Note: the PDK is modified. The flow below ran on ASAP7 with modified .lib files, in which the cells' delays, pin capacitances and power were randomly rescaled. The results are therefore not those of the original ASAP7. The other PDK files (.lef, .gds, wire RC) are unchanged.

<file path="config.mk">
export PLATFORM = asap7
export DESIGN_NAME = hba_mailbox
export DESIGN_NICKNAME = d
export VERILOG_FILES = /design/src/rtl/hba_mailbox.sv
export SDC_FILE = /design/constraint.sdc
export NUM_CORES = 1
export LEC_CHECK = 0
export BUFFER_PORTS_ARGS = -buffer_cell BUFx4_ASAP7_75t_R
export CORE_MARGIN = 1.5
export CORE_UTILIZATION = 45
export CORNER = TC
export DETAILED_ROUTE_END_ITERATION = 7
export GPL_TIMING_DRIVEN = 0
export MAX_ROUTING_LAYER = M5
export PLACE_DENSITY = 0.63
export SLEW_MARGIN = 0
export SYNTH_ARGS = -nofsm -noshare
export SYNTH_HDL_FRONTEND = slang
export SYNTH_SLANG_ARGS = --single-unit
export TC_NLDM_LIB_FILES = /design/modified/asap7sc7p5t_AO_RVT_TT_nldm_211120.lib /design/modified/asap7sc7p5t_INVBUF_RVT_TT_nldm_220122.lib /design/modified/asap7sc7p5t_OA_RVT_TT_nldm_211120.lib /design/modified/asap7sc7p5t_SIMPLE_RVT_TT_nldm_211120.lib /design/modified/asap7sc7p5t_SEQ_RVT_TT_nldm_220123.lib
</file>
<file path="constraint.sdc">
# times in ps, capacitances in fF
create_clock -name hba_clk -period 1050 [get_ports hba_clk]
set_input_delay 0 -clock hba_clk [delete_from_list [all_inputs] [get_ports hba_clk]]
set_output_delay 0 -clock hba_clk [all_outputs]
set_load 0.5 [all_outputs]
</file>
<file path="src/rtl/hba_mailbox.sv">
// HBA bus slave with a down FIFO (bus -> fabric) and an up FIFO (fabric -> bus).
// Optional loopback path (down head moved into up FIFO) is built when MBOX_LOOPBACK_EN is defined.
module hba_mailbox #(
   parameter int DBUS_WIDTH        = 8,
   parameter int PERIPH_ADDR_WIDTH = 4,
   parameter int REG_ADDR_WIDTH    = 8,
   parameter int ADDR_WIDTH        = PERIPH_ADDR_WIDTH + REG_ADDR_WIDTH,
   parameter int PERIPH_ADDR       = 0,
   parameter int FIFO_DEPTH_LOG2   = 4
) (
   input  logic                  hba_clk,
   input  logic                  hba_reset,
   input  logic                  hba_rnw,
   input  logic                  hba_select,
   input  logic [ADDR_WIDTH-1:0] hba_abus,
   input  logic [DBUS_WIDTH-1:0] hba_dbus,
   output logic [DBUS_WIDTH-1:0] hba_dbus_slave,
   output logic                  hba_xferack_slave,
   output logic                  slave_interrupt,
   output logic [DBUS_WIDTH-1:0] mbox_down_data,
   output logic                  mbox_down_valid,
   input  logic                  mbox_down_ready,
   input  logic [DBUS_WIDTH-1:0] mbox_up_data,
   input  logic                  mbox_up_valid,
   output logic                  mbox_up_ready
);

   localparam int PW    = FIFO_DEPTH_LOG2;
   localparam int CW    = FIFO_DEPTH_LOG2 + 1;
   localparam int DEPTH = 1 << FIFO_DEPTH_LOG2;
   localparam logic [CW-1:0] FULL_CNT = CW'(DEPTH);
   localparam logic [PERIPH_ADDR_WIDTH-1:0] SLOT = PERIPH_ADDR_WIDTH'(PERIPH_ADDR);
   localparam logic [REG_ADDR_WIDTH-1:0] R_CTRL       = REG_ADDR_WIDTH'(0);
   localparam logic [REG_ADDR_WIDTH-1:0] R_STATUS     = REG_ADDR_WIDTH'(1);
   localparam logic [REG_ADDR_WIDTH-1:0] R_DOWN_DATA  = REG_ADDR_WIDTH'(2);
   localparam logic [REG_ADDR_WIDTH-1:0] R_UP_DATA    = REG_ADDR_WIDTH'(3);
   localparam logic [REG_ADDR_WIDTH-1:0] R_DOWN_COUNT = REG_ADDR_WIDTH'(4);
   localparam logic [REG_ADDR_WIDTH-1:0] R_UP_COUNT   = REG_ADDR_WIDTH'(5);
`ifdef MBOX_LOOPBACK_EN
   localparam int CTRL_W = 3;
`else
   localparam int CTRL_W = 2;
`endif

   typedef enum logic [1:0] {S_IDLE, S_ACK, S_HOLD} state_t;

   state_t                  state_q, state_d;
   logic [DBUS_WIDTH-1:0]   rdata_q, rdata_d;
   logic [CTRL_W-1:0]       ctrl_q;
   logic                    down_ovf_q, up_unf_q, irq_q;

   logic [DBUS_WIDTH-1:0]   down_mem [DEPTH];
   logic [DBUS_WIDTH-1:0]   up_mem   [DEPTH];
   logic [PW-1:0]           down_wr_q, down_rd_q, up_wr_q, up_rd_q;
   logic [CW-1:0]           down_cnt_q, up_cnt_q;

   logic [REG_ADDR_WIDTH-1:0] reg_addr;
   logic decode, bus_wr, bus_rd;
   logic down_empty, down_full, up_empty, up_full;
   logic down_push, down_pop, down_ovf_set;
   logic up_push, up_pop, up_unf_set, loop_move;
   logic [DBUS_WIDTH-1:0]   up_push_data;

   assign reg_addr   = hba_abus[REG_ADDR_WIDTH-1:0];
   assign decode     = (state_q == S_IDLE) && hba_select &&
                       (hba_abus[ADDR_WIDTH-1 -: PERIPH_ADDR_WIDTH] == SLOT);
   assign bus_wr     = decode && !hba_rnw;
   assign bus_rd     = decode && hba_rnw;

   assign down_empty = (down_cnt_q == '0);
   assign down_full  = (down_cnt_q == FULL_CNT);
   assign up_empty   = (up_cnt_q == '0);
   assign up_full    = (up_cnt_q == FULL_CNT);

`ifdef MBOX_LOOPBACK_EN
   // Loopback steals both fabric handshakes so the FIFOs only see the internal move.
   assign loop_move       = ctrl_q[2] && !down_empty && !up_full;
   assign mbox_down_valid = !down_empty && !ctrl_q[2];
   assign mbox_up_ready   = !up_full && !ctrl_q[2];
`else
   assign loop_move       = 1'b0;
   assign mbox_down_valid = !down_empty;
   assign mbox_up_ready   = !up_full;
`endif

   assign mbox_down_data = down_mem[down_rd_q];
   assign down_push      = bus_wr && (reg_addr == R_DOWN_DATA) && !down_full;
   assign down_ovf_set   = bus_wr && (reg_addr == R_DOWN_DATA) && down_full;
   assign down_pop       = (mbox_down_valid && mbox_down_ready) || loop_move;

   assign up_push        = (mbox_up_valid && mbox_up_ready) || loop_move;
   assign up_push_data   = loop_move ? mbox_down_data : mbox_up_data;
   assign up_pop         = bus_rd && (reg_addr == R_UP_DATA) && !up_empty;
   assign up_unf_set     = bus_rd && (reg_addr == R_UP_DATA) && up_empty;

   assign hba_xferack_slave = (state_q == S_ACK);
   assign hba_dbus_slave    = (state_q == S_ACK) ? rdata_q : '0;
   assign slave_interrupt   = irq_q;

   always_comb begin
      state_d = state_q;
      case (state_q)
         S_IDLE:  if (decode) state_d = S_ACK;
         S_ACK:   state_d = hba_select ? S_HOLD : S_IDLE;
         S_HOLD:  if (!hba_select) state_d = S_IDLE;
         default: state_d = S_IDLE;
      endcase
   end

   always_comb begin
      rdata_d = '0;
      if (bus_rd) begin
         case (reg_addr)
            R_CTRL:       rdata_d = DBUS_WIDTH'(ctrl_q);
            R_STATUS:     rdata_d = DBUS_WIDTH'({up_unf_q, down_ovf_q, up_empty, up_full,
                                                 down_empty, down_full});
            R_UP_DATA:    if (!up_empty) rdata_d = up_mem[up_rd_q];
            R_DOWN_COUNT: rdata_d = DBUS_WIDTH'(down_cnt_q);
            R_UP_COUNT:   rdata_d = DBUS_WIDTH'(up_cnt_q);
            default:      rdata_d = '0;
         endcase
      end
   end

   always_ff @(posedge hba_clk or negedge hba_reset) begin
      if (!hba_reset) begin
         state_q    <= S_IDLE;
         rdata_q    <= '0;
         ctrl_q     <= '0;
         down_ovf_q <= 1'b0;
         up_unf_q   <= 1'b0;
         irq_q      <= 1'b0;
         down_wr_q  <= '0;
         down_rd_q  <= '0;
         down_cnt_q <= '0;
         up_wr_q    <= '0;
         up_rd_q    <= '0;
         up_cnt_q   <= '0;
      end else begin
         state_q <= state_d;
         rdata_q <= rdata_d;
         irq_q   <= (ctrl_q[0] && !up_empty) || (ctrl_q[1] && down_empty);
         if (bus_wr && (reg_addr == R_CTRL)) ctrl_q <= hba_dbus[CTRL_W-1:0];
         // Set and write-one-clear never coincide: each needs its own transfer.
         if (down_ovf_set) down_ovf_q <= 1'b1;
         else if (bus_wr && (reg_addr == R_STATUS) && hba_dbus[4]) down_ovf_q <= 1'b0;
         if (up_unf_set) up_unf_q <= 1'b1;
         else if (bus_wr && (reg_addr == R_STATUS) && hba_dbus[5]) up_unf_q <= 1'b0;
         if (down_push) down_wr_q <= down_wr_q + PW'(1);
         if (down_pop)  down_rd_q <= down_rd_q + PW'(1);
         down_cnt_q <= down_cnt_q + CW'(down_push) - CW'(down_pop);
         if (up_push) up_wr_q <= up_wr_q + PW'(1);
         if (up_pop)  up_rd_q <= up_rd_q + PW'(1);
         up_cnt_q <= up_cnt_q + CW'(up_push) - CW'(up_pop);
      end
   end

   always_ff @(posedge hba_clk) begin
      if (down_push) down_mem[down_wr_q] <= hba_dbus;
      if (up_push)   up_mem[up_wr_q]     <= up_push_data;
   end

endmodule

</file>
<file path="asap7_excerpts/config.mk">
# Some lines of asap7/config.mk
# The design's config.mk overrides what is set with ?=.
export DONT_USE_CELLS          = *x1p*_ASAP7* *xp*_ASAP7*
export DONT_USE_CELLS          += SDF* ICG*
export IO_PLACER_H             ?= M4
export IO_PLACER_V             ?= M5
export MIN_ROUTING_LAYER       ?= M2
export MIN_CLK_ROUTING_LAYER   ?= M4
export MAX_ROUTING_LAYER       ?= M7
</file>
<file path="asap7_excerpts/tech.lef">
# Some lines of asap7/lef/asap7_tech_1x_201209.lef
LAYER M1
  TYPE ROUTING ;
  DIRECTION VERTICAL ;
  PITCH 0.036 ;
  WIDTH 0.018 ;
END M1
LAYER M2
  TYPE ROUTING ;
  DIRECTION HORIZONTAL ;
  WIDTH 0.018 ;
  PITCH 0.045 0.036 ;
END M2
LAYER M3
  TYPE ROUTING ;
  DIRECTION VERTICAL ;
  PITCH 0.036 ;
  WIDTH 0.018 ;
END M3
LAYER M4
  TYPE ROUTING ;
  DIRECTION HORIZONTAL ;
  PITCH 0.048 ;
  WIDTH 0.024 ;
END M4
LAYER M5
  TYPE ROUTING ;
  DIRECTION VERTICAL ;
  PITCH 0.048 ;
  WIDTH 0.024 ;
END M5
LAYER M6
  TYPE ROUTING ;
  DIRECTION HORIZONTAL ;
  PITCH 0.064 ;
  WIDTH 0.032 ;
END M6
LAYER M7
  TYPE ROUTING ;
  DIRECTION VERTICAL ;
  PITCH 0.064 ;
  WIDTH 0.032 ;
  TYPE ROUTING ;
  DIRECTION VERTICAL ;
END M7
# Some lines of asap7/lef/asap7sc7p5t_28_R_1x_220121a.lef
SITE asap7sc7p5t
  CLASS CORE ;
  SIZE 0.054 BY 0.270 ;
END asap7sc7p5t
</file>
<file path="asap7_excerpts/setRC.tcl">
# Some lines of asap7/setRC.tcl
# Resistance in kohm and capacitance in fF, per um of wire. Final timing uses extracted values instead.
set_layer_rc -layer M2 -resistance 4.62311E-02 -capacitance 1.84542E-01
set_layer_rc -layer M3 -resistance 3.63251E-02 -capacitance 1.53955E-01
set_layer_rc -layer M4 -resistance 2.03083E-02 -capacitance 1.89434E-01
set_layer_rc -layer M5 -resistance 1.93005E-02 -capacitance 1.71593E-01
set_layer_rc -layer M6 -resistance 1.18619E-02 -capacitance 1.76146E-01
set_layer_rc -layer M7 -resistance 1.25311E-02 -capacitance 1.47030E-01
set_wire_rc -signal -resistance 3.23151E-02 -capacitance 1.73323E-01
set_wire_rc -clock -resistance 5.13971E-02 -capacitance 1.44549E-01
</file>
<file path="asap7_excerpts/modified/cells.lib">
/* modified .lib: these are not the original PDK's values */
/* An excerpt, not the whole library; the values are the modified ones that the flow read. It holds,
   for a selection of cell families, the type with the most instances after synthesis (run 1). It
   also covers part of the worst setup path after layout (run 1). Some of that path's arcs have
   their delay table, with only the index points near the path's slews and loads. Of an arc's
   conditions, only those that set its delay on the path are kept. Further tables are examples, with
   their first few index points only. Units and nominal conditions, the same in each file, are given
   once. Other cells, attributes and tables are omitted. */
/* /design/modified/asap7sc7p5t_AO_RVT_TT_nldm_211120.lib (modified) */
library (asap7sc7p5t_AO_RVT_TT_nldm_211120) {
  delay_model : table_lookup;
  capacitive_load_unit (1,ff);
  leakage_power_unit : "1pW";
  time_unit : "1ps";
  voltage_unit : "1V";
  input_threshold_pct_fall : 50;
  input_threshold_pct_rise : 50;
  nom_voltage : 0.7;
  output_threshold_pct_fall : 50;
  output_threshold_pct_rise : 50;
  slew_lower_threshold_pct_fall : 10;
  slew_lower_threshold_pct_rise : 10;
  slew_upper_threshold_pct_fall : 90;
  slew_upper_threshold_pct_rise : 90;
  lu_table_template (delay_template_7x7_x1) {
    variable_1 : input_net_transition;
    variable_2 : total_output_net_capacitance;
  }
  cell (AO21x1_ASAP7_75t_R) {
    area : 0.08748;
    leakage_power () {
      value : 105.56;
    }
    pin (Y) {
      direction : output;
      function : "(A1 * A2) + (B)";
      timing () {
        related_pin : "B";
        timing_sense : positive_unate;
        timing_type : combinational;
        when : "(!A1 * A2)";
        cell_rise (delay_template_7x7_x1) {
          index_1 ("10, 20");
          index_2 ("0.72, 1.44, 2.88");
          values ( \
            "12.2565, 14.6982, 19.3215", \
            "14.6016, 17.0506, 21.6834" \
          );
        }
      }
    }
    pin (A1) {
      direction : input;
      capacitance : 0.561585;
    }
    pin (A2) {
      direction : input;
      capacitance : 0.57572;
    }
    pin (B) {
      direction : input;
      capacitance : 0.576444;
    }
  }
}
/* /design/modified/asap7sc7p5t_INVBUF_RVT_TT_nldm_220122.lib (modified) */
library (asap7sc7p5t_INVBUF_RVT_TT_nldm_211120) {
  lu_table_template (delay_template_7x7_x1) {
    variable_1 : input_net_transition;
    variable_2 : total_output_net_capacitance;
  }
  cell (BUFx2_ASAP7_75t_R) {
    area : 0.0729;
    leakage_power () {
      value : 136.426;
    }
    pin (Y) {
      direction : output;
      function : "A";
      timing () {
        related_pin : "A";
        timing_sense : positive_unate;
        timing_type : combinational;
        cell_fall (delay_template_7x7_x1) {
          index_1 ("5, 10, 20, 40");
          index_2 ("5.76, 11.52, 23.04");
          values ( \
            "18.7463, 25.5211, 38.7056", \
            "19.9417, 26.7168, 39.9254", \
            "22.4108, 29.2573, 42.4595", \
            "27.094, 33.8964, 47.0398" \
          );
        }
      }
    }
    pin (A) {
      direction : input;
      capacitance : 0.523593;
    }
  }
  cell (INVx1_ASAP7_75t_R) {
    area : 0.04374;
    leakage_power () {
      value : 35.2996;
    }
    pin (Y) {
      direction : output;
      function : "!A";
      timing () {
        related_pin : "A";
        timing_sense : negative_unate;
        timing_type : combinational;
        cell_rise (delay_template_7x7_x1) {
          index_1 ("5, 10");
          index_2 ("0.72, 1.44");
          values ( \
            "5.73293, 8.16824", \
            "7.22047, 9.6412" \
          );
        }
      }
    }
    pin (A) {
      direction : input;
      capacitance : 0.719116;
    }
  }
}
/* /design/modified/asap7sc7p5t_OA_RVT_TT_nldm_211120.lib (modified) */
library (asap7sc7p5t_OA_RVT_TT_nldm_211120) {
  lu_table_template (delay_template_7x7_x1) {
    variable_1 : input_net_transition;
    variable_2 : total_output_net_capacitance;
  }
  power_lut_template (power_template_7x7_x1) {
    variable_1 : input_transition_time;
    variable_2 : total_output_net_capacitance;
  }
  cell (OA21x2_ASAP7_75t_R) {
    area : 0.10206;
    leakage_power () {
      value : 218.721;
    }
    pin (Y) {
      direction : output;
      function : "(A1 * B) + (A2 * B)";
      timing () {
        related_pin : "A1";
        timing_sense : positive_unate;
        timing_type : combinational;
        cell_rise (delay_template_7x7_x1) {
          index_1 ("5, 10, 20");
          index_2 ("1.44, 2.88");
          values ( \
            "14.7244, 17.2989", \
            "15.7861, 18.3588", \
            "18.097, 20.6306" \
          );
        }
      }
      internal_power () {
        related_pin : "B";
        when : "(!A1 * A2)";
        rise_power (power_template_7x7_x1) {
          index_1 ("5, 10");
          index_2 ("1.44, 2.88");
          values ( \
            "0.187079, 0.196119", \
            "0.183091, 0.191859" \
          );
        }
      }
    }
    pin (A1) {
      direction : input;
      capacitance : 0.654527;
    }
    pin (A2) {
      direction : input;
      capacitance : 0.690171;
    }
    pin (B) {
      direction : input;
      capacitance : 0.675732;
    }
  }
}
/* /design/modified/asap7sc7p5t_SIMPLE_RVT_TT_nldm_211120.lib (modified) */
library (asap7sc7p5t_SIMPLE_RVT_TT_nldm_211120) {
  lu_table_template (delay_template_7x7_x1) {
    variable_1 : input_net_transition;
    variable_2 : total_output_net_capacitance;
  }
  power_lut_template (power_template_7x7_x1) {
    variable_1 : input_transition_time;
    variable_2 : total_output_net_capacitance;
  }
  cell (AND2x2_ASAP7_75t_R) {
    area : 0.08748;
    leakage_power () {
      value : 157.275;
    }
    pin (Y) {
      direction : output;
      function : "(A * B)";
    }
    pin (A) {
      direction : input;
      capacitance : 0.517159;
    }
    pin (B) {
      direction : input;
      capacitance : 0.563165;
    }
  }
  cell (AND4x1_ASAP7_75t_R) {
    area : 0.10206;
    pin (Y) {
      direction : output;
      function : "(A * B * C * D)";
      timing () {
        related_pin : "A";
        timing_sense : positive_unate;
        timing_type : combinational;
        cell_rise (delay_template_7x7_x1) {
          index_1 ("40, 80");
          index_2 ("0.72, 1.44, 2.88");
          values ( \
            "26.5091, 29.6561, 34.8935", \
            "31.9049, 35.0682, 40.4233" \
          );
        }
      }
    }
    pin (A) {
      direction : input;
      capacitance : 0.636243;
    }
    pin (B) {
      direction : input;
      capacitance : 0.591197;
    }
    pin (C) {
      direction : input;
      capacitance : 0.587755;
    }
    pin (D) {
      direction : input;
      capacitance : 0.607524;
    }
  }
  cell (FAx1_ASAP7_75t_R) {
    area : 0.20412;
    leakage_power () {
      value : 182.483;
    }
    pin (CON) {
      direction : output;
      function : "(!A * !B) + (!A * !CI) + (!B * !CI)";
      timing () {
        related_pin : "B";
        timing_sense : negative_unate;
        timing_type : combinational;
        when : "(!A * CI)";
        cell_rise (delay_template_7x7_x1) {
          index_1 ("10, 20");
          index_2 ("2.88, 5.76, 11.52");
          values ( \
            "30.6424, 48.1748, 83.0068", \
            "33.1388, 50.7597, 85.7376" \
          );
        }
      }
    }
    pin (SN) {
      direction : output;
      function : "(A * B * !CI) + (A * !B * CI) + (!A * B * CI) + (!A * !B * !CI)";
    }
    pin (A) {
      direction : input;
      capacitance : 1.95485;
    }
    pin (B) {
      direction : input;
      capacitance : 2.13648;
    }
    pin (CI) {
      direction : input;
      capacitance : 1.59907;
    }
  }
  cell (NAND2x1_ASAP7_75t_R) {
    area : 0.08748;
    leakage_power () {
      value : 118.606;
    }
    pin (Y) {
      direction : output;
      function : "(!A) + (!B)";
      timing () {
        related_pin : "A";
        timing_sense : negative_unate;
        timing_type : combinational;
        cell_rise (delay_template_7x7_x1) {
          index_1 ("5, 10");
          index_2 ("0.72, 1.44, 2.88");
          values ( \
            "12.3487, 15.8761, 22.7561", \
            "14.3901, 18.0333, 24.8903" \
          );
        }
      }
      internal_power () {
        related_pin : "B";
        rise_power (power_template_7x7_x1) {
          index_1 ("5, 10, 20");
          index_2 ("0.72, 1.44");
          values ( \
            "0.137665, 0.143142", \
            "0.13225, 0.13654", \
            "0.126892, 0.130156" \
          );
        }
      }
    }
    pin (A) {
      direction : input;
      capacitance : 1.30704;
    }
    pin (B) {
      direction : input;
      capacitance : 1.30724;
    }
  }
  cell (NOR2x1_ASAP7_75t_R) {
    area : 0.08748;
    leakage_power () {
      value : 115.709;
    }
    pin (Y) {
      direction : output;
      function : "(!A * !B)";
      timing () {
        related_pin : "B";
        timing_sense : negative_unate;
        timing_type : combinational;
        cell_fall (delay_template_7x7_x1) {
          index_1 ("5, 10, 20");
          index_2 ("1.44, 2.88");
          values ( \
            "7.45042, 11.0294", \
            "8.65628, 12.3336", \
            "11.1256, 14.9002" \
          );
        }
      }
    }
    pin (A) {
      direction : input;
      capacitance : 0.971319;
    }
    pin (B) {
      direction : input;
      capacitance : 0.986665;
    }
  }
  cell (OR3x1_ASAP7_75t_R) {
    area : 0.08748;
    leakage_power () {
      value : 148.18;
    }
    pin (Y) {
      direction : output;
      function : "(A) + (B) + (C)";
    }
    pin (A) {
      direction : input;
      capacitance : 0.68615;
    }
    pin (B) {
      direction : input;
      capacitance : 0.641552;
    }
    pin (C) {
      direction : input;
      capacitance : 0.641884;
    }
  }
  cell (OR4x1_ASAP7_75t_R) {
    area : 0.10206;
    pin (Y) {
      direction : output;
      function : "(A) + (B) + (C) + (D)";
      timing () {
        related_pin : "D";
        timing_sense : positive_unate;
        timing_type : combinational;
        cell_fall (delay_template_7x7_x1) {
          index_1 ("20, 40");
          index_2 ("5.76, 11.52");
          values ( \
            "50.8546, 67.2134", \
            "53.6463, 70.001" \
          );
        }
      }
    }
    pin (A) {
      direction : input;
      capacitance : 0.691563;
    }
    pin (B) {
      direction : input;
      capacitance : 0.640152;
    }
    pin (C) {
      direction : input;
      capacitance : 0.635421;
    }
    pin (D) {
      direction : input;
      capacitance : 0.657989;
    }
  }
  cell (TIEHIx1_ASAP7_75t_R) {
    area : 0.04374;
    leakage_power () {
      value : 1.13111;
    }
    pin (H) {
      direction : output;
      function : "1";
    }
  }
  cell (XNOR2x2_ASAP7_75t_R) {
    area : 0.16038;
    leakage_power () {
      value : 229.441;
    }
    pin (Y) {
      direction : output;
      function : "(A * B) + (!A * !B)";
      timing () {
        related_pin : "B";
        timing_sense : positive_unate;
        timing_type : combinational;
        when : "A";
        cell_rise (delay_template_7x7_x1) {
          index_1 ("10, 20, 40, 80");
          index_2 ("1.44, 2.88");
          values ( \
            "15.5078, 17.959", \
            "17.658, 20.0957", \
            "21.4622, 23.9337", \
            "26.7435, 29.264" \
          );
        }
      }
      timing () {
        related_pin : "B";
        timing_sense : negative_unate;
        timing_type : combinational;
        when : "!A";
        cell_rise (delay_template_7x7_x1) {
          index_1 ("10, 20, 40, 80");
          index_2 ("1.44, 2.88");
          values ( \
            "19.3293, 21.4616", \
            "21.2694, 23.4178", \
            "24.4848, 26.6313", \
            "28.929, 31.0802" \
          );
        }
      }
    }
    pin (A) {
      direction : input;
      capacitance : 1.32281;
    }
    pin (B) {
      direction : input;
      capacitance : 1.27887;
    }
  }
}
/* /design/modified/asap7sc7p5t_SEQ_RVT_TT_nldm_220123.lib (modified) */
library (asap7sc7p5t_SEQ_RVT_TT_nldm_220123) {
  lu_table_template (delay_template_7x7) {
    variable_1 : input_net_transition;
    variable_2 : total_output_net_capacitance;
  }
  power_lut_template (passive_power_template_7x1) {
    variable_1 : input_transition_time;
  }
  cell (DFFASRHQNx1_ASAP7_75t_R) {
    area : 0.37908;
    pin (QN) {
      direction : output;
      function : "IQN";
      timing () {
        related_pin : "CLK";
        timing_sense : non_unate;
        timing_type : rising_edge;
        cell_fall (delay_template_7x7) {
          index_1 ("5, 10, 20");
          index_2 ("0.72, 1.44, 2.88");
          values ( \
            "39.2372, 43.5998, 50.4121", \
            "40.5208, 44.8934, 51.7091", \
            "43.0389, 47.4127, 54.2297" \
          );
        }
      }
    }
    pin (CLK) {
      direction : input;
      capacitance : 0.453641;
    }
    pin (D) {
      direction : input;
      capacitance : 0.550445;
    }
    pin (RESETN) {
      direction : input;
      capacitance : 0.724994;
    }
    pin (SETN) {
      direction : input;
      capacitance : 1.05786;
    }
    ff (IQN,IQNN) {
      clear : "!SETN";
      clocked_on : "CLK";
      next_state : "!D";
      preset : "!RESETN";
    }
  }
  cell (DFFHQNx1_ASAP7_75t_R) {
    area : 0.2916;
    leakage_power () {
      value : 195.276;
    }
    pin (QN) {
      direction : output;
      function : "IQN";
    }
    pin (CLK) {
      direction : input;
      capacitance : 0.465241;
      internal_power () {
        when : "(!D * !QN)";
        fall_power (passive_power_template_7x1) {
          index_1 ("5, 10");
          values ( \
            "0.384471, 0.382171" \
          );
        }
      }
    }
    pin (D) {
      direction : input;
      capacitance : 0.547646;
    }
    ff (IQN,IQNN) {
      clocked_on : "CLK";
      next_state : "!D";
    }
  }
}
</file>
The following results are with the modified .lib, not the original.
======== The excerpt's cells in the synthesized netlist (run 1) ========
instances and area
  library cell                   number  area of all instances (µm²)
  NAND2x1                        277     24.232
  DFFHQNx1                       256     74.650
  OA21x2                         199     20.310
  AO21x1                         154     13.472
  INVx1                          114     4.986
  BUFx2                          101     7.363
  NOR2x1                         87      7.611
  AND2x2                         72      6.299
  OR3x1                          45      3.937
  DFFASRHQNx1                    41      15.542
  XNOR2x2                        22      3.528
  OR4x1                          22      2.245
  AND4x1                         6       0.612
  FAx1                           2       0.408
  TIEHIx1                        1       0.044
  types not in the excerpt (22)  222     26.069
  total                          1621    211.308

======== Worst setup path after layout (run 1), arc by arc ========
Extracted parasitics: loads include the wires, and delays are computed at the effective capacitance, not at the whole load.
start of the path
  kind .................................... reg2reg
  clock arrival at the launching flip-flop .. 58.1 ps
arc by arc
  library cell  arc      transitions  wire delay to the input (ps)  input transition (ps)  load capacitance (fF)  arc delay (ps)
  DFFASRHQNx1   CLK->QN  rise->fall   0.0                           10.9                   2.59                   50.4
  BUFx2         A->Y     fall->fall   0.2                           27.4                   7.13                   25.4
  AND5x1        D->Y     fall->fall   0.7                           21.2                   4.63                   30.4
  OR5x1         C->Y     fall->fall   0.3                           27.7                   0.60                   38.9
  BUFx2         A->Y     fall->fall   0.0                           12.4                   9.99                   23.7
  OR4x1         D->Y     fall->fall   1.1                           30.0                   8.82                   60.1
  XNOR2x2       B->Y     fall->rise   0.9                           59.8                   2.40                   28.0
  NOR2x1        B->Y     rise->fall   0.2                           11.8                   2.29                   11.2
  FAx1          B->CON   fall->rise   0.2                           17.1                   3.12                   33.8
  AND4x1        A->Y     rise->rise   0.1                           57.0                   0.62                   28.4
  AO21x1        B->Y     rise->rise   0.0                           10.8                   1.38                   14.6
  XNOR2x2       B->Y     rise->rise   0.1                           13.2                   0.61                   14.8
end of the path
  arrival ................................. 421.8 ps
  data required time ...................... 1096.6 ps
  setup slack ............................. 674.8 ps

The following results are with the modified .lib, not the original.
==> metrics.md, run 1 <==
| Metric | Value |
|---|---|
| Commonest non-fill, non-tap cells in the layout | NAND2x1 (277), DFFHQNx1 (256), BUFx2 (203) |
| Design Power | 1.137 mW |
| CTS H-tree depth | 1 |
| Outcome | finished clean |
| Finished Cell Area | 236.3 um2 |
| Vias in the first global route | 13.52k |
| Layout Skew | 5.697 ps |
| Nets | 1859 |
| Worst-path cell chain | BUFx2 -> AND5x1 -> OR5x1 -> BUFx2 -> OR4x1 -> XNOR2x2 -> NOR2x1 -> FAx1 -> AND4x1 -> AO21x1 -> XNOR2x2 |
| GPL Wtd Cong | 0.6292 |
| DRC Markers | 0 |
| Switching power | 424.6 uW |
| Register area share after synthesis | 42.68% |
| Fmax | 2.665 GHz |
| Final setup fails | 0 |
| Worst-path maximum fanout | 9 |
| DIE WIDTH | 24.67 um |
| Worst setup SP type | flip-flop |
| Syn Std Cell Area | 211.3 um2 |
| Syn. warnings | 1 |
| Worst Path Arrival | 422 ps |
| TritonCTS Sinks | 297 |
| Minimum clock period | 375.2 ps |
| Mean Syn Cell Area | 0.1304 um2 |
| Synth area leader | DFFHQNx1 |
| Cells after Synth | 1621 |
| Reg power frac | 34.3% |
| Max cap viols | 0 |
| Worst-Margin Slew | 150.2 ps |
| Pre-Repair DR Iteration Count | 4 |
| CTS tree | built |
| Io pins | 54 |
| Yosys top cell area share | 35.33% |
| # rows | 79 |
| Grt M4 use | 1.462% |
| Hold-fix buffers, CTS | 97 |
| Number of antenna-violating nets in the routed design | 0 |
| Clk slew on worst S/H paths | 13 ps |
| Area grow syn2layout | 11.81% |
| Via/cell ratio | 7.542 |
| Worst hold path class | primary input to flip-flop |
| CP delay by family, top | simple AND/OR/NAND/NOR gates |
| Slowest library cell on the worst path | OR4x1 |
| Crit. End Element | flip-flop |
| Clock Path Buffers | 3 |
| Most Crowded Layer GR | M2 |
| # diodes | 0 |
| # port buffers | 44 |
| Int Power | 712.0 uW |
| Pin count of the biggest net entering global routing | 42 |
| Height of the chip | 24.67 um |
| M2 global-route usage | 22.71% |
| Req. time, crit path | 1097 ps |
| Setup TNS | 0 ps |
| Crit Path Category | flip-flop to flip-flop |
| Share of layout cells above drive strength 1 | 38.37% |
| Worst rel slew slack | 53.06% |
| First-pass GRT wire length | 7695 um |
| Via count | 15.03k |
| Most common cell after layout, fill and taps aside | NAND2x1 |
| Maximum VDD drop | 2369 uV |
| Root buf cell | BUFx8 |
| Core area | 461.9 um2 |
| Clock power frac | 22.3% |
| Final Util | 51.15% |
| Largest cells by area after synthesis | DFFHQNx1 (35%), NAND2x1 (11%), OA21x2 (9.6%), DFFASRHQNx1 (7.4%), AO21x1 (6.4%) |
| Post-CTS resize count | 0 |
| Synth cell types | 37 |
| GRT overflow | 0 |
| Area after DPL | 222.2 um2 |
| Comb pwr share | 43.4% |
| Pins over their slew limit | 0 |
| Detailed Place HPWL | 3539 um |
| Effective utilization at floorplan | 45.75% |
| Power per cell area | 4812 nW/um2 |
| FF+latch count, synth | 297 |
| GRT Util Overall | 12.87% |
| Max incr delay on CP | 60 ps |
| GRT M3 Usage | 21.90% |
| Switching share of power | 37.35% |
| Period Utilization, post-route | 35.74% |
| Initial DRC Count | 443 |
| Buf/Inv on CP | 2 |
| Die area | 608.6 um2 |
| Routed len/inst | 2.575 um |
| Fin. Hold Viols | 0 |
| Inserted Clock Buffers | 18 |
| DRT Wirelength | 5132 um |
| Leak Pwr | 231.2 nW |
| Post-CTS Setup Bufs | 0 |
| Worst-skew pair later-pin latency | 60 ps |
| RSZ-0062 raised after global routing | no |
## state kept, by name (all words and copies together) (netlist names)
signal / cells
down_cnt_q: 5
up_cnt_q: 5
state_q: 2
up_unf_q: 1
up_mem: 128
up_wr_q: 4
slave_interrupt: 1
rdata_q: 8
up_rd_q: 4
down_wr_q: 4
ctrl_q: 2
down_mem: 128
down_rd_q: 4
down_ovf_q: 1
## synthesized netlist by cell type (all sizes together)
library cell and instances:
AND2 72, AND3 39, AND4 6, AND5 2, AO21 154, AO22 8, AO221 8, AO31 1
AOI21 10, AOI211 1, BUF 135, DFFASRHQN 41, DFFHQN 256, FA 2, INV 114, NAND2 277
NAND3 1, NOR2 87, OA21 199, OA211 78, OA22 3, OA222 1, OA31 1, OA33 4
OAI21 13, OAI22 1, OR2 12, OR3 45, OR4 22, OR5 4, TIEHI 1, XNOR2 22
XOR2 1
## cell families after synthesis
| family | share of synthesized area [%] |
|---|---|
| and+or+nand+nor | 23.79 |
| AOI/OAI and AO/OA | 23.54 |
| DFF | 42.68 |
| buffers and inverters | 8.025 |
| xor gates and xnor gates | 1.746 |
| adders and majority gates | 0.1932 |
| other | 0.02070 |
## path summary, 6_finish.rpt
| path | slack [ps] | to | startpoint | depth (start not counted) |
|---|---|---|---|---|
| worst max-delay path | 675 | up_cnt_q[4] | up_cnt_q[1] | 11 |
| worst min-delay path | 2 | rdata_q[0] | hba_abus[1] | 5 |
| worst max register to register | 675 | up_cnt_q[4] | up_cnt_q[1] | 11 |
| worst min register to register | 45 | slave_interrupt | ctrl_q[1] | 1 |
| max in group asynchronous | 1001 | rdata_q[6] | hba_reset | 5 |
| min in group asynchronous | 8 | up_cnt_q[4] | hba_reset | 5 |
## metal layers
layer,vias to the layer above,wire (um)
M1,5747,-
M2,8433,1980
M3,752,2671
M4,100,362
M5,0,118
M6,0,0
M7,-,0
## per-stage QoR
step	hold slack, ps	cells	worst slack (ps)
final	2.053	1993	674.8
after global routing	1.574	1993	664.2
after CTS	0.001610	1992	674.3
after detailed placement	16.36	1863	675.3
after global placement	17.05	1863	676.8
after floorplan	-15.87	1661	707.0
## worst register-to-register path, stage delays in order, from the launching register on
cell	delay (ps)
DFFASRHQNx1	50
BUFx2	26
AND5x1	31
OR5x1	39
BUFx2	24
OR4x1	61
XNOR2x2	29
NOR2x1	11
FAx1	34
AND4x1	28
AO21x1	15
XNOR2x2	15
## layout make-up
type | instances | area (um2)
inverter | 114 | 4.986
clock buffer | 25 | 6.503
tie | 41 | 1.793
timing repair buffer | 142 | 11.63
clock inverter | 7 | 0.4666
fill | 2438 | 225.6
sequential | 297 | 90.19
multi-input combinational | 1074 | 104.1
tap | 158 | 4.607
buffer | 135 | 11.97
## power groups by stage
| stage | registers, mW | logic (mW) | clock network [mW] |
|---|---|---|---|
| floorplan | 0.388 | 0.402 | 0 |
| global placement | 0.395 | 0.477 | 0 |
| detailed placement | 0.395 | 0.480 | 0 |
| CTS | 0.391 | 0.492 | 0.256 |
| global route | 0.396 | 0.514 | 0.264 |
| finish | 0.390 | 0.493 | 0.253 |
No activity file was read; power rests on OpenSTA's default activity.
==> run 2, diff against run 1 <==
Settings changed: PLACE_DENSITY 0.63 to 0.65.
Clock period 1050 ps to 307 ps, I/O delays scaled along.
The following results are with the modified .lib, not the original.
==> run 2 against run 1 <==
Effect of this change: register-to-register slack worse by 680 ps; worst setup slack worse by 680 ps; power grew to 3.5 times the previous value; the run now ends with negative hold slack, negative setup slack unresolved; clock skew is 0.18 ps lower.
==> metrics.md, run 2 (same netlist as run 1, synthesis figures left out) <==
| Metric | Value |
|---|---|
| Outcome | complete, but fails checks |
| Failing checks | negative hold slack, negative setup slack |
| Core area | 461.9 um2 (unchanged) |
| Top sig layer | M5 |
| CP delay by family, top | simple AND/OR/NAND/NOR gates |
| Via count | 15.15k (+0.80%) |
| Effective utilization at floorplan | 45.75% (unchanged) |
| Fin. Hold Viols | 9 (+9) |
| Setup ws final | -2.630 ps (-677.4 ps) |
| Clk slew on worst S/H paths | 13 ps (about the same) |
| Share of layout cells above drive strength 1 | 39.71% (+1.3 points) |
| Number of antenna-violating nets in the routed design | 0 (unchanged) |
| R2R depth | 12 (+1) |
| Routed len/inst | 2.533 um (-1.6%) |
| Leak Pwr | 237.4 nW (+2.7%) |
| Root buf cell | BUFx8 |
| FF-to-FF Start | up_cnt_q[1] |
| Commonest non-fill, non-tap cells in the layout | NAND2x1 (271), DFFHQNx1 (256), OA21x2 (199) |
| Period Utilization, post-route | 100.9% (+65 points) |
| Detailed Place HPWL | 3498 um (-1.2%) |
| Setup TNS | -2.630 ps (-2.630 ps) |
| Clock Path Buffers | 3 (unchanged) |
| # port buffers | 44 (unchanged) |
| DRC Markers | 0 (unchanged) |
| Minimum clock period | 309.6 ps (-65.60 ps) |
| Worst setup SP type | flip-flop |
| Most common cell after layout, fill and taps aside | NAND2x1 |
| # diodes | 0 (unchanged) |
| Max cap viols | 0 (unchanged) |
| # rows | 79 (unchanged) |
| Hold slack final | -3.749 ps (-5.802 ps) |
| Inserted Clock Buffers | 19 (+1) |
| DR WL M3 | 2650 um (-0.79%) |
| Worst hold path class | primary input to async pin |
| Pre-Repair DR Iteration Count | 4 (unchanged) |
| Fmax | 3.230 GHz (+21%) |
| First-pass GRT wire length | 7647 um (-0.62%) |
| WP depth | 12 (+1) |
| Design Power | 4.020 mW (+250%) |
| Nets | 1885 (+1.4%) |
| DIE WIDTH | 24.67 um (unchanged) |
| Pin count of the biggest net entering global routing | 42 (unchanged) |
| Power per cell area | 16740 nW/um2 (+250%) |
| GRT Util Overall | 12.78% (-0.091 points) |
| Initial DRC Count | 381 (-14%) |
| Maximum VDD drop | 8241 uV (+250%) |
| DRT Wirelength | 5115 um (-0.33%) |
| Buf/Inv on CP | 3 (+1) |
| Worst-path cell chain | BUFx6f -> AND5x2 -> OR5x1 -> BUFx6f -> OR4x2 -> XNOR2x2 -> NOR2x2 -> FAx1 -> BUFx3 -> AND4x1 -> AO21x1 -> XNOR2x2 |
| GRT overflow | 0 (unchanged) |
| GPL Wtd Cong | 0.6416 (+2.0%) |
| Io pins | 54 (unchanged) |
| TritonCTS Sinks | 297 (unchanged) |
| Final setup fails | 1 (+1) |
| R2R Path End | up_cnt_q[4] |
| CTS tree | built |
| Crit. End Element | flip-flop |
| Worst-Margin Slew | 147.5 ps (-2.740 ps) |
| Crit Path Category | flip-flop to flip-flop |
| Setup WS pre-CTS | -33.25 ps (-708.5 ps) |
| Pins over their slew limit | 0 (unchanged) |
| Worst rel slew slack | 53.92% (+0.86 points) |
| Die area | 608.6 um2 (unchanged) |
| Height of the chip | 24.67 um (unchanged) |
| Biggest regs | down_mem x128, up_mem x128, rdata_q x8 |
| Slowest library cell on the worst path | DFFASRHQNx1 |
| Layout Skew | 5.513 ps (-0.1846 ps) |
| Via/cell ratio | 7.505 (-0.49%) |
| Worst Path Arrival | 358 ps (-64 ps) |
| Routed wl M4 | 366 um (+1.1%) |
| Reg2reg setup slack | -3 ps (-677 ps) |
| CTS H-tree depth | 1 (unchanged) |
| Max incr delay on CP | 47 ps (-13 ps) |
| Worst-path maximum fanout | 5 (-4) |
| Vias in the first global route | 13.39k (-0.95%) |
| RSZ-0062 raised after global routing | yes |
| DRT M2 WL | 1956 um (-1.2%) |
| Req. time, crit path | 355 ps (-741 ps) |
| Worst-skew pair later-pin latency | 60 ps (about the same) |
| Area grow syn2layout | 13.63% |
## run 2: changes by cell type in the layout (fill, tap and decap cells not counted), sizes merged
cell	previous run	this run
BUF	302	331
INV	121	118
## run 2: worst max path at each step
stage / start / end / slack [ps]
after global routing: up_cnt_q[1] / up_mem[8][5] / -10
final: up_cnt_q[1] / up_cnt_q[4] / -3
after global placement: up_cnt_q[1] / up_cnt_q[4] / -29
after CTS: up_cnt_q[1] / up_cnt_q[4] / -1
after floorplan: up_cnt_q[1] / up_cnt_q[4] / -11
after detailed placement: up_cnt_q[1] / up_cnt_q[4] / -33
## run 2: cell type report
class	count	area [um2]
fill	2379	221.8
multi-input combinational	1074	104.7
sequential	297	90.19
timing repair buffer	167	13.78
buffer	135	12.33
clock buffer	29	7.334
inverter	114	4.986
tap	158	4.607
tie	41	1.793
clock inverter	4	0.3645
## run 2: per-stage QoR
step / instances / utilization [%] / cell area [um2]
global placement: 1863 / 48.17 / 222.5
finish: 2019 / 51.98 / 240.1
floorplan: 1661 / - / 213.4
detailed placement: 1863 / 48.17 / 222.5
global route: 2019 / 51.98 / 240.1
CTS: 2008 / 51.73 / 238.9
## run 2: tightest hold or removal path, stage by stage
cell and delay (ps):
BUFx2 9, BUFx2 10, BUFx4 14, BUFx2 49
## run 2: what timing repair did
| action | in CTS | in global routing |
|---|---|---|
| hold buffers | 100 | 1 |
| pin swaps | 8 | 4 |
| setup buffers | 12 | 10 |
| setup endpoints to repair | 9 | 16 |
| gates resized for setup | 9 | 6 |
| endpoints found under the hold margin | 315 | 1 |
## run 2: routing by layer
metal  up-vias  track usage [%]
M1        5799                -
M2        8412            22.87
M3         839            21.59
M4         103            1.054
M5           0            1.781
M6           0                -
M7           -                -
## run 2: report_power, final
part	internal, mW	switching, mW
combinational	0.910	0.846
sequential	1.11	0.217
clock	0.516	0.418
